### config.mk
export PLATFORM = ihp-sg13g2
export DESIGN_NAME = hit_sel_sched
export DESIGN_NICKNAME = d
export VERILOG_FILES = /design/src/rtl/hit_sel_sched.sv
export SDC_FILE = /design/constraint.sdc
export NUM_CORES = 1
export LEC_CHECK = 0
export BUFFER_PORTS_ARGS = -buffer_cell sg13g2_buf_4
export CAP_MARGIN = 20
export CORE_AREA = 18 18 81 84
export CTS_BUF_LIST = sg13g2_buf_8 sg13g2_buf_16
export DETAILED_ROUTE_END_ITERATION = 16
export DIE_AREA = 0 0 99 102
export GPL_ROUTABILITY_DRIVEN = 0
export HOLD_SLACK_MARGIN = 0.02
export MAX_ROUTING_LAYER = Metal4
export SYNTH_ARGS = -nofsm -noshare
export SYNTH_HDL_FRONTEND = slang
export SYNTH_SLANG_ARGS = --single-unit
### constraint.sdc
create_clock -name clk -period 2 [get_ports clk]
set_input_delay 0.6 -clock clk [delete_from_list [all_inputs] [get_ports clk]]
set_output_delay 0.6 -clock clk [all_outputs]
set_load 0.005 [all_outputs]
### src/rtl/hit_sel_sched.sv
// Hit-driven round-robin grant scheduler.
// A requester whose hit rises while the shared resource is not pending is latched into a
// request mask. Requesters are granted one at a time in round-robin order. Each grant waits
// for pending to go high, then issues a one-cycle one-hot sel pulse to the owner.
// Optional feature macro: HIT_SEL_SCHED_TIMEOUT_EN adds a wait timeout with a timeout_err pulse.
module hit_sel_sched #(
   parameter int unsigned NREQ = 4,
   parameter int unsigned TMO  = 15
) (
   input  logic                    clk,
   input  logic                    rst,
   input  logic [NREQ-1:0]         hit,
   input  logic                    pending,
   output logic [NREQ-1:0]         sel,
   output logic [$clog2(NREQ)-1:0] grant_id,
   output logic                    busy,
   output logic                    timeout_err
);

   localparam int unsigned IdW = $clog2(NREQ);

   typedef enum logic [1:0] {StIdle, StWaitPend, StSel} state_e;

   // Reject configurations outside the supported range at elaboration
   if (NREQ < 2 || NREQ > 16 || TMO < 1 || TMO > 255) begin : g_bad_cfg
      $error("hit_sel_sched: NREQ or TMO out of range");
   end

   state_e             state_q, state_d;
   logic [NREQ-1:0]    prev_q;
   logic [NREQ-1:0]    mask_q, mask_d;
   logic [IdW-1:0]     grant_q, grant_d;
   logic [IdW-1:0]     last_q, last_d;
   logic [NREQ-1:0]    term, rise, cand, win_oh;
   logic [IdW-1:0]     win;
   logic               found;

`ifdef HIT_SEL_SCHED_TIMEOUT_EN
   logic [7:0]         cnt_q, cnt_d;
   logic               tmo_q, tmo_d;
`endif

   // Edge-detect the qualified hit term against its registered copy
   always_comb begin
      term = hit & {NREQ{~pending}};
      rise = term & ~prev_q;
      cand = mask_q | rise;
   end

   // Round-robin pick among candidates, searching from last_owner+1
   always_comb begin
      win    = last_q;
      found  = 1'b0;
      win_oh = '0;
      for (int unsigned i = 1; i <= NREQ; i++) begin
         if (!found && cand[IdW'((32'(last_q) + i) % NREQ)]) begin
            found = 1'b1;
            win   = IdW'((32'(last_q) + i) % NREQ);
         end
      end
      win_oh[win] = 1'b1;
   end

   // Next-state logic; rises are always folded into the mask so none are lost
   always_comb begin
      state_d = state_q;
      mask_d  = mask_q | rise;
      grant_d = grant_q;
      last_d  = last_q;
`ifdef HIT_SEL_SCHED_TIMEOUT_EN
      cnt_d   = cnt_q;
      tmo_d   = 1'b0;
`endif
      unique case (state_q)
         StIdle: begin
            if (found) begin
               grant_d = win;
               mask_d  = mask_d & ~win_oh;
               state_d = StWaitPend;
`ifdef HIT_SEL_SCHED_TIMEOUT_EN
               cnt_d   = '0;
`endif
            end
         end
         StWaitPend: begin
            if (pending) begin
               state_d = StSel;
            end else begin
`ifdef HIT_SEL_SCHED_TIMEOUT_EN
               cnt_d = cnt_q + 8'd1;
               if (cnt_q + 8'd1 == 8'(TMO)) begin
                  // Owner gives up: back to idle without a sel pulse
                  state_d         = StIdle;
                  tmo_d           = 1'b1;
                  last_d          = grant_q;
                  mask_d[grant_q] = 1'b0;
               end
`endif
            end
         end
         StSel: begin
            state_d = StIdle;
            last_d  = grant_q;
         end
         default: state_d = StIdle;
      endcase
   end

   // State registers; last_owner resets to NREQ-1 so the first search starts at 0
   always_ff @(posedge clk or posedge rst) begin
      if (rst) begin
         state_q <= StIdle;
         prev_q  <= '0;
         mask_q  <= '0;
         grant_q <= '0;
         last_q  <= IdW'(NREQ - 1);
      end else begin
         state_q <= state_d;
         prev_q  <= term;
         mask_q  <= mask_d;
         grant_q <= grant_d;
         last_q  <= last_d;
      end
   end

`ifdef HIT_SEL_SCHED_TIMEOUT_EN
   // Wait-cycle counter and registered timeout pulse
   always_ff @(posedge clk or posedge rst) begin
      if (rst) begin
         cnt_q <= '0;
         tmo_q <= 1'b0;
      end else begin
         cnt_q <= cnt_d;
         tmo_q <= tmo_d;
      end
   end
   assign timeout_err = tmo_q;
`else
   assign timeout_err = 1'b0;
`endif

   // Outputs decoded from state only, so reset clears them immediately
   always_comb begin
      sel = '0;
      if (state_q == StSel) sel[grant_q] = 1'b1;
      busy     = (state_q != StIdle);
      grant_id = grant_q;
   end

endmodule

## Yosys cells after proc, flatten, opt, wreduce, memory -nomap -nowiden

Index checks and enable logic that the tools add are counted.

| operators by class | value |
|---|---|
| $add $sub $neg | 4 |
| order comparisons | 8 |
| equal/unequal tests | 4 |
| muxes and demuxes | 26 |
| bitwise operators | 7 |
| reduce and logical (&&, ||, !) cells | 12 |

Operator list:

| cell | number |
|---|---|
| 2-bit by 3-bit < comparator with 1-bit output (second input constant) | 6 |
| 4-bit bitwise AND | 3 |
| 2-bit two-way mux | 6 |
| 4-bit two-way mux | 3 |
| 1-bit two-way mux | 10 |
| 1-bit binary-select mux with 2-bit select | 4 |
| 4-bit inverter | 2 |
| 1-bit logical AND | 5 |
| 2-bit by 1-bit adder with 2-bit output (second input constant) | 2 |
| 2-bit adder (second input constant) | 2 |
| 1-bit demux with 2-bit select | 2 |
| 2-bit by 1-bit greater-or-equal comparator with 1-bit output (second input constant) | 2 |
| 2-bit != test (second input constant) | 2 |
| 4-bit bitwise OR | 1 |
| 2-bit case mux with 2 select lines | 1 |
| 2-bit AND reduction | 2 |
| 1-bit zero test | 3 |
| 2-bit by 1-bit equality test with 1-bit output (second input constant) | 1 |
| 2-bit equality test (second input constant) | 1 |
| 2-bit zero test | 1 |
| 2-bit nonzero test | 1 |
| 1-bit inverter | 1 |

| storage, ports and cells | value |
|---|---|
| bits in registers | 14 |
| input bits | 7 |
| output and inout port bits | 8 |
| word-level logic and storage cells | 66 |

## Logic depth before layout (Yosys ltp)

Gate-level depths: netlist of the first run.

| depth | value |
|---|---|
| depth in word-level cells | 24 |
| depth in mapped cells | 6 |
| gate-level depth less buffers | 6 |

## Worst setup path after synthesis of the first run

No wires, ideal clock.

| timing path | value |
|---|---|
| kind | input -> register |
| from | input port hit[3] |
| to | register grant_q[0] (netlist: grant_id[0]) |
| library setup time | 123 ps |
| arrival time | 1251 ps |
| required time | 1877 ps |
| path slack | 626 ps |
| stages | 6 |
| path buffers | 0 |
| path through | nor2b_2 -> a21o_2 -> inv_1 -> nand4_1 -> nand2_1 -> mux2_2 |

| between the ends | value |
|---|---|
| longest elaborated chain between the ends | 16 |
| elaborated cells on any way between the ends | 26 |
| classes of those cells | 16 x mux; 3 x bitwise; 7 x reduce/logical |

Ends and longest elaborated chain:

| what | RTL line | RTL |
|---|---|---|
| start, declared | 12 | `input logic [NREQ-1:0] hit,` |
| 4-bit bitwise AND (*) | 45 | `term = hit & {NREQ{~pending}};` |
| 4-bit bitwise AND (*) | 46 | `rise = term & ~prev_q;` |
| 4-bit bitwise OR (*) | 47 | `cand = mask_q \| rise;` |
| 1-bit binary-select mux with 2-bit select | 56 | `if (!found && cand[IdW'((32'(last_q) + i) % NREQ)]) begin` |
| 1-bit two-way mux (not written as such) | 56 |  |
| 1-bit two-way mux | 56 |  |
| 1-bit zero test | 56 |  |
| 1-bit logical AND | 56 |  |
| 1-bit two-way mux | 56 |  |
| 1-bit zero test | 56 |  |
| 1-bit logical AND | 56 |  |
| 1-bit two-way mux | 56 |  |
| 1-bit zero test | 56 |  |
| 1-bit logical AND | 56 |  |
| 1-bit two-way mux | 56 |  |
| 2-bit AND reduction (no line) | -- |  |
| end signal, assigned | 121 | `grant_q <= grant_d;` |
| end, declared | 32 | `logic [IdW-1:0] grant_q, grant_d;` |

Every way passes the cells marked *; elsewhere a longest branch is shown, timed or not. The select of a mux whose other input is x is not followed.
A chain may end at the register's enable or synchronous reset.

## Final worst setup path of the first run

| timing path | value |
|---|---|
| from | input port hit[0] |
| to | register mask_q[3] |

| between the ends | value |
|---|---|
| longest elaborated chain between the ends | 23 |
| elaborated cells on any way between the ends | 34 |
| classes of those cells | 2 x order compare; 20 x mux; 5 x bitwise; 7 x reduce/logical |

Ends and longest elaborated chain:

| what | RTL line | RTL |
|---|---|---|
| 4-bit bitwise AND (*) | 45 |  |
| named net term[0] | 34 | `logic [NREQ-1:0] term, rise, cand, win_oh;` |
| 4-bit bitwise AND (*) | 46 |  |
| 4-bit bitwise OR (*) | 47 |  |
| 1-bit binary-select mux with 2-bit select | 56 |  |
| 1-bit two-way mux (not written as such) | 56 |  |
| 1-bit two-way mux | 56 |  |
| 1-bit zero test | 56 |  |
| [... 9 more ...] | -- |  |
| 1-bit logical AND (not written as such) | 61 | `win_oh[win] = 1'b1;` |
| 1-bit two-way mux (not written as such) | 61 |  |
| 1-bit demux with 2-bit select | 61 |  |
| 4-bit inverter | 78 | `mask_d = mask_d & ~win_oh;` |
| 4-bit bitwise AND | 78 |  |
| 4-bit two-way mux (*) | 76 | `if (found) begin` |
| 4-bit two-way mux (*) | 74 | `unique case (state_q)` |
| named net mask_d[3] | 31 | `logic [NREQ-1:0] mask_q, mask_d;` |
| end signal, assigned | 120 | `mask_q <= mask_d;` |
| end, declared | 31 |  |

The timed path passes the listed nets; every way through them passes the cells marked *. The select of a mux whose other input is x is not followed.

==> run_results.csv, run 1 <==
group,metric,value,unit
run_status,status,"finished, final reports clean",
yosys,synth.top_cell.area_share,55.9,%
floorplanning,dieWidth,99,um
yosys,synth.yosys.warnings,1,
layout,nets,97,
sta,hold_violations,0,
yosys,ys.flop_type,"dfrbpq_1",
place,dpl.hpwl,1.59,mm
power,leakage,169,nW
yosys,avgSynthCellArea,17.0,um^2
setup_path,critPathMaxFanout,5,
global_route,antenna_found_initial,0,
yosys,syn-num-nets,79,
layout,area_delta_synth_final,21.2,%
sta,setup_violations,0,
clock_tree,clock-sinks,14,
yosys,ys_seq_elements,14,
global_route,grt_use_metal3,5.50,%
hold_path,hold_path.class,"flop to flop",
place,io_buffers,13,
sta,tns,0,ns
global_route,grt_overflow,0,
layout,finalInstanceArea,0.00149,mm^2
detailed_routing,ant_nets,0,
detailed_routing,drt-initial-drc-count,72,
sta,slew-limit-headroom,91.4,%
clock_tree,cts_buffer_depth,2,
layout,n_antenna_cell,0,
yosys,ys_seq_area_share,55.9,%
sta,drv_fanout,0,
floorplanning,die_area,0.0101,mm^2
detailed_routing,totalWireLength,1.94,mm
clock_tree,cts_resized,0,
sta,clock_skew,0.00127,ns
global_route,grt_util_metal4,0,%
floorplanning,tap_cells,0,
yosys,syn_inst,72,
global_route,metal2_usage,6.54,%
yosys,synth_cell_types,21,
clock_tree,cts_buffers,3,
power,irDropWorstVdd,3.73,mV
setup_path,crit_required,2.00,ns
sta,rsz0062_at_grt,"no",
sta,finalMaxSlewViolations,0,
global_route,grt_max_degree,9,
place,place_area,0.00142,mm^2
clock_tree,ctsHoldBuffers,0,
setup_path,cp-start-kind,"input port",
layout,drive_gt1_share,27.3,%
detailed_routing,num_vias,513,
layout,n_fill_cell,247,
floorplanning,ioPinCount,15,
yosys,synth_area_leaders,"dfrbpq_1 (56%), inv_1 (4.9%), nor2_1 (4.1%), nor2b_2 (4.1%), a21oi_1 (3.7%)",
clock_tree,path_clk_slew,0.03,ns
clock_tree,insertion_delay,0.13,ns
setup_path,crit_type,"input port to flop",
power,p_per_area,656,mW/mm^2
setup_path,end_kind,"flop",
global_route,grt_pass1_wl,3.34,mm
detailed_routing,dr.pass1.iters,4,
yosys,yosysTopAreaCell,"dfrbpq_1",
layout,finalNonFillerCells,88,
yosys,syn_area,0.00123,mm^2
global_route,top_usage_layer,"Metal2",
sta,max_freq,0.688,GHz
setup_path,worstPathArrival,1.45,ns
global_route,grt_pass1_vias,560,
floorplanning,core,0.00401,mm^2
global_route,track_usage,4.13,%
sta,tightest_slew,0.216,ns
detailed_routing,wire_per_inst,22.0,um
yosys,synth_most_common_cell,"dfrbpq_1",
floorplanning,start_util,30.6,%
detailed_routing,vias_per_cell,5.83,
place,place_inst,85,
clock_tree,root_buffer,"buf_8",
yosys,ys_top_cells_by_count,"dfrbpq_1 (14), inv_1 (11), nor2_1 (7), nand2_1 (6), a21oi_1 (5)",
clock_tree,cts_tree,"built",
floorplanning,rows,17,
clock_tree,postCtsSetupBuffers,0,
sta,fin_crit_sh,72.7,%
sta,fin_crit,1.45,ns
clock_tree,htreeDepth,1,
floorplanning,die_h,102,um
job,max_cap_violations,0,
detailed_routing,drc,0,
-- where the power goes --
group	total, W	switching (W)	internal, W
Sequential	0.000542	0.0000455	0.000497
Clock	0.000171	0.0000607	0.000111
Combinational	0.000260	0.000127	0.000133
-- cell type report --
cell class              instances  area [um^2]  area share (%)
flip-flops and latches         14          686            46.2
inverters                      11         59.9            4.03
multi-input cells              45          466            31.4
tie cells                       1         7.26           0.488
repair buffers                 14          196            13.2
clock buffers                   3         70.8            4.76
-- placed cells by master (no fill, tap or decap), types with 3 or more instances in the layout --
cell type	Yosys	final
a21oi_1	5	5
buf_4	0	13
buf_8	0	3
dfrbpq_1	14	14
inv_1	11	11
nand2_1	6	6
nor2_1	7	7
nor2b_2	4	4
o21ai_1	4	4
-- routing by layer --
| metal | share of wire (%) | routed length [um] |
|---|---|---|
| Metal2 | 45 | 879 |
| Metal3 | 53 | 1030 |
| Metal4 | 1.4 | 28 |
| Metal5 | 0 | 0 |
-- critical path, cell delays in order --
cell	delay, ns
buf_4	0.06
nor2b_2	0.08
a21oi_1	0.19
a221oi_1	0.13
o21ai_1	0.18
and2_1	0.15
a21oi_1	0.07
-- path summary, 6_finish.rpt --
check / from / to / slack, ns / depth (start not counted)
max in group asynchronous: rst / mask_q[0] / 0.91 / 3
max reg2reg: prev_q[0] / mask_q[3] / 0.97 / 6
min in group asynchronous: rst / last_q[0] / 0.81 / 2
min: state_q[1] / state_q[0] / 0.30 / 1
min reg2reg: state_q[1] / state_q[0] / 0.30 / 1
max: hit[0] / mask_q[3] / 0.55 / 7
-- flip-flops by register name, summed over array words and instances, names as in the netlist --
register / count
prev_q: 4
mask_q: 4
last_q: 2
grant_id: 2
state_q: 2
-- metrics by stage --
step                setup slack (ns)  utilization, %  power (W)  hold slack, ns
floorplan                      0.626               -   0.000711           0.270
finish                         0.547            37.1   0.000974           0.300
CTS                            0.560            37.1   0.000976           0.306
global route                   0.463            37.1    0.00103           0.329
detailed placement             0.433            35.3   0.000804           0.299
global placement               0.478            35.3   0.000797           0.293
-- cell families (layout without fill, tap and decap cells) --
family / count (synthesis) / in the layout / share of synthesized area [%]
AND/OR/NAND/NOR: 27 / 27 / 20.0
buffers and inverters: 12 / 28 / 5.47
flip-flops: 14 / 14 / 55.9
other: 1 / 1 / 0.592
AO/OA/AOI/OAI: 15 / 15 / 13.5
multiplexers: 3 / 3 / 4.59
Power figures use the tool's default switching activity.
==> run 2: changes to the inputs <==
- ABC_AREA: not set -> 1
- clock period: 2 -> 1.5 ns (I/O delays scaled with it)
==> run 2 against run 1 <==
Sequential share of layout area down 10 points. Via count grew 56%. Clock power is 37% higher. Final cell count rose by 67%. Critical endpoint is now grant_id[0].
==> run_results.csv, run 2 <==
group,metric,value,unit
detailed_routing,drt-initial-drc-count,28,
hold_path,hold_path.class,"flop to flop",
run_status,status,"finished, final reports clean",
floorplanning,core,0.00401,mm^2
floorplanning,start_util,38.4,%
yosys,ys_seq_area_share,44.6,%
global_route,grt_overflow,0,
floorplanning,tap_cells,0,
sta,finalMaxSlewViolations,0,
layout,reg_top3,"mask_q x4, prev_q x4",
clock_tree,clock-sinks,14,
clock_tree,cts_buffer_depth,2,
place,dp_slack,-0.0496,ns
layout,final_common_cell,"inv_1",
power,p_int,0.00122,W
detailed_routing,vias_per_cell,5.44,
sta,setup_violations,0,
clock_tree,path_clk_slew,0.03,ns
yosys,ys.flop_type,"dfrbpq_1",
yosys,ys_seq_elements,14,
yosys,avgSynthCellArea,13.2,um^2
clock_tree,cts_tree,"built",
sta,fin_crit_sh,94.0,%
global_route,grt_pass1_vias,829,
setup_path,cp-start-kind,"input port",
detailed_routing,num_vias,800,
sta,clock_skew,0.00271,ns
setup_path,end_kind,"flop",
sta,hold_violations,0,
yosys,synth_cell_types,22,
layout,finalInstanceArea,0.00192,mm^2
detailed_routing,dr.pass1.iters,4,
yosys,ys_top_cells_by_count,"inv_1 (23), nand2_1 (20), dfrbpq_1 (14), nor2_1 (14), nand3_1 (11)",
clock_tree,cts_buffers,3,
floorplanning,die_h,102,um
power,p_per_area,974,mW/mm^2
layout,final_cell_mix,"inv_1 (22), nand2_1 (19), dfrbpq_1 (14), buf_1 (14), buf_4 (13)",
layout,n_antenna_cell,0,
yosys,synth_area_leaders,"dfrbpq_1 (45%), nand2_1 (9.4%), inv_1 (8.1%), nor2_1 (6.6%), nand3_1 (6.5%)",
clock_tree,insertion_delay,0.13,ns
layout,post-route-util,47.8,%
power,seq_power_share,41.0,%
layout,drive_gt1_share,25.9,%
global_route,track_usage,5.62,%
power,irDropWorstVdd,7.83,mV
sta,drv_fanout,0,
sta,tightest_slew,0.188,ns
place,place_area,0.00179,mm^2
yosys,syn-num-nets,124,
yosys,synth.top_cell.area_share,44.6,%
layout,area_delta_synth_final,24.5,%
sta,fin_crit,1.41,ns
global_route,grt_max_degree,9,
clock_tree,htreeDepth,1,
yosys,synth.yosys.warnings,1,
layout,nets,156,
sta,fin_ws,0.0902,ns
sta,slew-limit-headroom,92.5,%
setup_path,crit_required,1.51,ns
job,max_cap_violations,0,
setup_path,worstPathArrival,1.42,ns
power,p_comb_share,46.4,%
setup_path,critPathMaxFanout,8,
yosys,syn_inst,117,
yosys,yosysTopAreaCell,"dfrbpq_1",
detailed_routing,wire_per_inst,18.1,um
floorplanning,rows,17,
detailed_routing,totalWireLength,2.66,mm
power,p_switching,0.000646,W
global_route,grt_pass1_wl,4.62,mm
power,p_sw_share,34.6,%
layout,multi_input_area,709,um^2
layout,n_fill_cell,251,
floorplanning,die_area,0.0101,mm^2
detailed_routing,ant_nets,0,
clock_tree,root_buffer,"buf_8",
power,leakage,141,nW
layout,seq_area,686,um^2
place,dpl.hpwl,2.13,mm
detailed_routing,drc,0,
global_route,antenna_found_initial,0,
floorplanning,ioPinCount,15,
yosys,synth_most_common_cell,"inv_1",
setup_path,crit_type,"input port to flop",
place,io_buffers,13,
yosys,syn_area,0.00154,mm^2
sta,max_freq,0.709,GHz
power,power,0.00187,W
power,power.share.clock,12.6,%
floorplanning,dieWidth,99,um
-- run 2: repair_timing --
action / 4_1_cts / 5_1_grt
endpoints found under the setup margin: 0 / 7
hold buffers: 0 / 0
resized for setup: 0 / 7
endpoints found under the hold margin: 0 / 0
setup buffers: 0 / 3
-- run 2: final timing paths --
| path | from | endpoint | slack, ns | cells after the start |
|---|---|---|---|---|
| setup reg to reg | last_q[0] | grant_id[0] | 0.21 | 10 |
| max in group asynchronous | rst | prev_q[1] | 0.62 | 3 |
| setup / recovery | pending | grant_id[0] | 0.09 | 12 |
| hold / removal | state_q[0] | state_q[1] | 0.34 | 1 |
| hold reg to reg | state_q[0] | state_q[1] | 0.34 | 1 |
| min in group asynchronous | rst | last_q[0] | 0.67 | 2 |
-- run 2: metal layers --
layer   up-vias  GRT usage [%]  wire (um)
Metal1      426              -          -
Metal4        0              0         74
Metal5        -              -          0
Metal3       14           6.54       1250
Metal2      360           10.1       1330
-- run 2: cells by family after synthesis --
logic type / share of synthesized area, %
XOR/XNOR: 2.83
other: 0.472
buffers and inverters: 10.6
AO/OA/AOI/OAI: 5.19
AND/OR/NAND/NOR: 36.3
flip-flops: 44.6
-- run 2: worst max-delay path, cell delays in order --
cell and delay (ns):
buf_4 0.09, nor3_2 0.10, nor2_2 0.05, nand2_1 0.05
nand3_1 0.13, nand2_2 0.07, inv_1 0.05, o21ai_1 0.04
buf_2 0.11, xnor2_1 0.14, nand2_1 0.08, nand2_1 0.05
-- run 2: stage by stage --
stage | TNS (ns) | hold slack, ns | std cells
3_5_place_dp | -0.174 | 0.317 | 141
2_1_floorplan | 0 | 0.293 | 117
5_1_grt | -0.0183 | 0.348 | 147
4_1_cts | 0 | 0.327 | 144
3_3_place_gp | -0.0956 | 0.306 | 141
6_report | 0 | 0.335 | 147
-- run 2: area by class of cell --
class                           instances  share of cell area, %
Sequential cell                        14                   35.8
Inverter                               24                   7.01
Clock buffer                            3                   3.69
Timing Repair Buffer                   29                   16.1
Tie cell                                1                  0.379
Multi-Input combinational cell         76                   37.0
-- run 2: power groups by stage --
| stage | clock [W] | combinational (W) | sequential (W) |
|---|---|---|---|
| after floorplan | 0 | 0.000595 | 0.000741 |
| after global placement | 0 | 0.000786 | 0.000766 |
| after detailed placement | 0 | 0.000799 | 0.000768 |
| after CTS | 0.000243 | 0.000804 | 0.000764 |
| after global routing | 0.000259 | 0.000994 | 0.000776 |
| final | 0.000235 | 0.000866 | 0.000766 |
==> run 3: changes to the inputs <==
- clock period: 1.5 -> 1.2 ns (I/O delays scaled with it)
==> run 3 against run 2 <==
The flow now finishes with violations (setup timing). Sequential cell count is the same. Largest power group unchanged. Clock skew is essentially flat. Clock power rose by 23%. Die area is the same. Hold slack lost 0.0077 ns. Sequential power is 25% higher. Worst setup slack lost 0.23 ns. Global-route usage grew 0.45 points. Sequential share of layout area shrank 4.7 points. Non-clock buffer count is 15 higher. Routed wire length grew 15%. Critical endpoint is now grant_id[1].
==> run_results.csv, run 3 (synthesis gave the netlist of run 2 again) <==
group,metric,value,unit
sta,slew-limit-headroom,93.1,%
clock_tree,cts_tree,"built",
detailed_routing,ant_nets,0,
sta,max_freq,0.747,GHz
place,dpl.hpwl,2.17,mm
clock_tree,clock-sinks,14,
run_status,violations,"setup timing",
detailed_routing,drc,0,
clock_tree,ctsHoldBuffers,0,
floorplanning,tap_cells,0,
floorplanning,die_area,0.0101,mm^2
sta,clock_skew,0.00225,ns
setup_path,crit_buf_inv,3,
global_route,antenna_found_initial,0,
global_route,grt_pass1_wl,4.98,mm
sta,fin_crit_sh,112,%
clock_tree,root_buffer,"buf_8",
global_route,grt_max_degree,9,
layout,multi_input_area,753,um^2
floorplanning,rows,17,
layout,reg_top3,"mask_q x4, prev_q x4",
setup_path,cp-start-kind,"input port",
sta,rsz0062_at_grt,"yes",
setup_path,timing.critical_path.cells,"buf_16 > nor3_2 > nor2_2 > nand2_2 > nand3_1 > buf_1 > nand2_1 > nor2b_2 > nand2_2 > nand2_2 > buf_1 > nand2_1 > o21ai_1",
power,p_per_area,1210,mW/mm^2
layout,area_delta_synth_final,43.5,%
global_route,track_usage,6.06,%
power,leakage,127,nW
sta,fin_crit,1.34,ns
sta,setup_violations,7,
floorplanning,start_util,38.4,%
sta,tightest_slew,0.173,ns
setup_path,end_kind,"flop",
setup_path,max_stage_delay,0.14,ns
clock_tree,htreeDepth,1,
sta,drv_fanout,0,
layout,n_fill_cell,239,
global_route,grt_pass1_vias,880,
detailed_routing,vias_per_cell,5.25,
clock_tree,cts_buffer_depth,2,
sta,finalMaxSlewViolations,0,
sta,hold_violations,0,
layout,post-route-util,55.1,%
setup_path,worstPathArrival,1.34,ns
setup_path,cp_common_cell,"nand2_2",
clock_tree,path_clk_slew,0.03,ns
detailed_routing,drt-initial-drc-count,62,
detailed_routing,wire_per_inst,18.9,um
clock_tree,insertion_delay,0.13,ns
floorplanning,dieWidth,99,um
layout,final_cell_mix,"buf_1 (28), inv_1 (17), nand2_2 (14), dfrbpq_1 (13)",
layout,final_common_cell,"buf_1",
layout,seq_area,688,um^2
run_status,status,"complete, but fails checks",
clock_tree,cts_buffers,3,
job,max_cap_violations,0,
floorplanning,die_h,102,um
global_route,grt_overflow,0,
detailed_routing,num_vias,850,
hold_path,hold_path.class,"flop to flop",
detailed_routing,totalWireLength,3.07,mm
setup_path,critPathMaxFanout,8,
power,irDropWorstVdd,18.4,mV
floorplanning,ioPinCount,15,
place,io_buffers,13,
setup_path,crit_type,"input port to flop",
layout,n_antenna_cell,0,
floorplanning,core,0.00401,mm^2
sta,tns,-0.752,ns
detailed_routing,dr.pass1.iters,4,
layout,drive_gt1_share,35.2,%
setup_path,critical_path.top_delay_family,"simple AND/OR/NAND/NOR gates",
layout,nets,171,
setup_path,crit_slowest_cell,"nand3_1",
sta,fin_ws,-0.138,ns
setup_path,crit_required,1.20,ns
[run 3: cell types whose count changed in the layout (fill, tap and decap cells not counted), moves of 3 or more]
cell,previous run,this run
buf_1,14,28
buf_16,0,3
buf_4,13,9
inv_1,22,17
nand2_1,19,11
nand2_2,6,14
[run 3: final cells by class]
cell class              count  area share [%]
tie cells                   1           0.329
repair buffers             44            23.6
multi-input cells          76            34.1
clock buffers               3            3.20
flip-flops and latches     14            31.1
inverters                  24            7.64
[run 3: metrics by stage]
| stage | hold WS (ns) | area (um^2) | setup slack [ns] | total power (W) | std cells |
|---|---|---|---|---|---|
| global placement | 0.309 | 1860 | -0.221 | 0.00202 | 148 |
| CTS | 0.327 | 2070 | -0.0725 | 0.00245 | 158 |
| global route | 0.347 | 2210 | -0.232 | 0.00288 | 162 |
| detailed placement | 0.313 | 1860 | -0.227 | 0.00202 | 148 |
| finish | 0.328 | 2210 | -0.138 | 0.00266 | 162 |
| floorplan | 0.293 | 1560 | -0.0187 | 0.00168 | 117 |
[run 3: final timing paths]
| path | start | end | slack, ns | cells after the start |
|---|---|---|---|---|
| max | pending | grant_id[1] | -0.14 | 13 |
| min | grant_id[0] | grant_id[0] | 0.33 | 2 |
| max reg2reg | last_q[0] | grant_id[1] | -0.05 | 11 |
| min reg2reg | grant_id[0] | grant_id[0] | 0.33 | 2 |
| max in group asynchronous | rst | prev_q[2] | 0.49 | 3 |
| min in group asynchronous | rst | last_q[0] | 0.51 | 2 |
[run 3: routing by layer]
layer | global-route usage, % | vias up | wire [um]
Metal1 | - | 458 | -
Metal4 | 0.0470 | 0 | 99
Metal3 | 6.73 | 20 | 1240
Metal5 | - | - | 0
Metal2 | 11.2 | 372 | 1720
[run 3: report_power, final]
group	switching [W]	internal (W)
clock	0.000105	0.000184
sequential	0.0000888	0.000873
combinational	0.000760	0.000653
total	0.000954	0.00171
[run 3: worst register-to-register path: stages, from the launching register on]
cell and delay, ns:
dfrbpq_2 0.22, xnor2_1 0.14, inv_1 0.06, nand3_1 0.15, buf_1 0.11, nand2_1 0.04, nor2b_2 0.12, nand2_2 0.07
nand2_2 0.05, buf_1 0.07, nand2_1 0.05, o21ai_1 0.05
[run 3: timing repair]
| item | 4_1_cts | 5_1_grt |
|---|---|---|
| setup endpoints to repair | 9 | 9 |
| pin swaps | 18 | 13 |
| gates resized for setup | 14 | 19 |
| setup buffers | 7 | 4 |
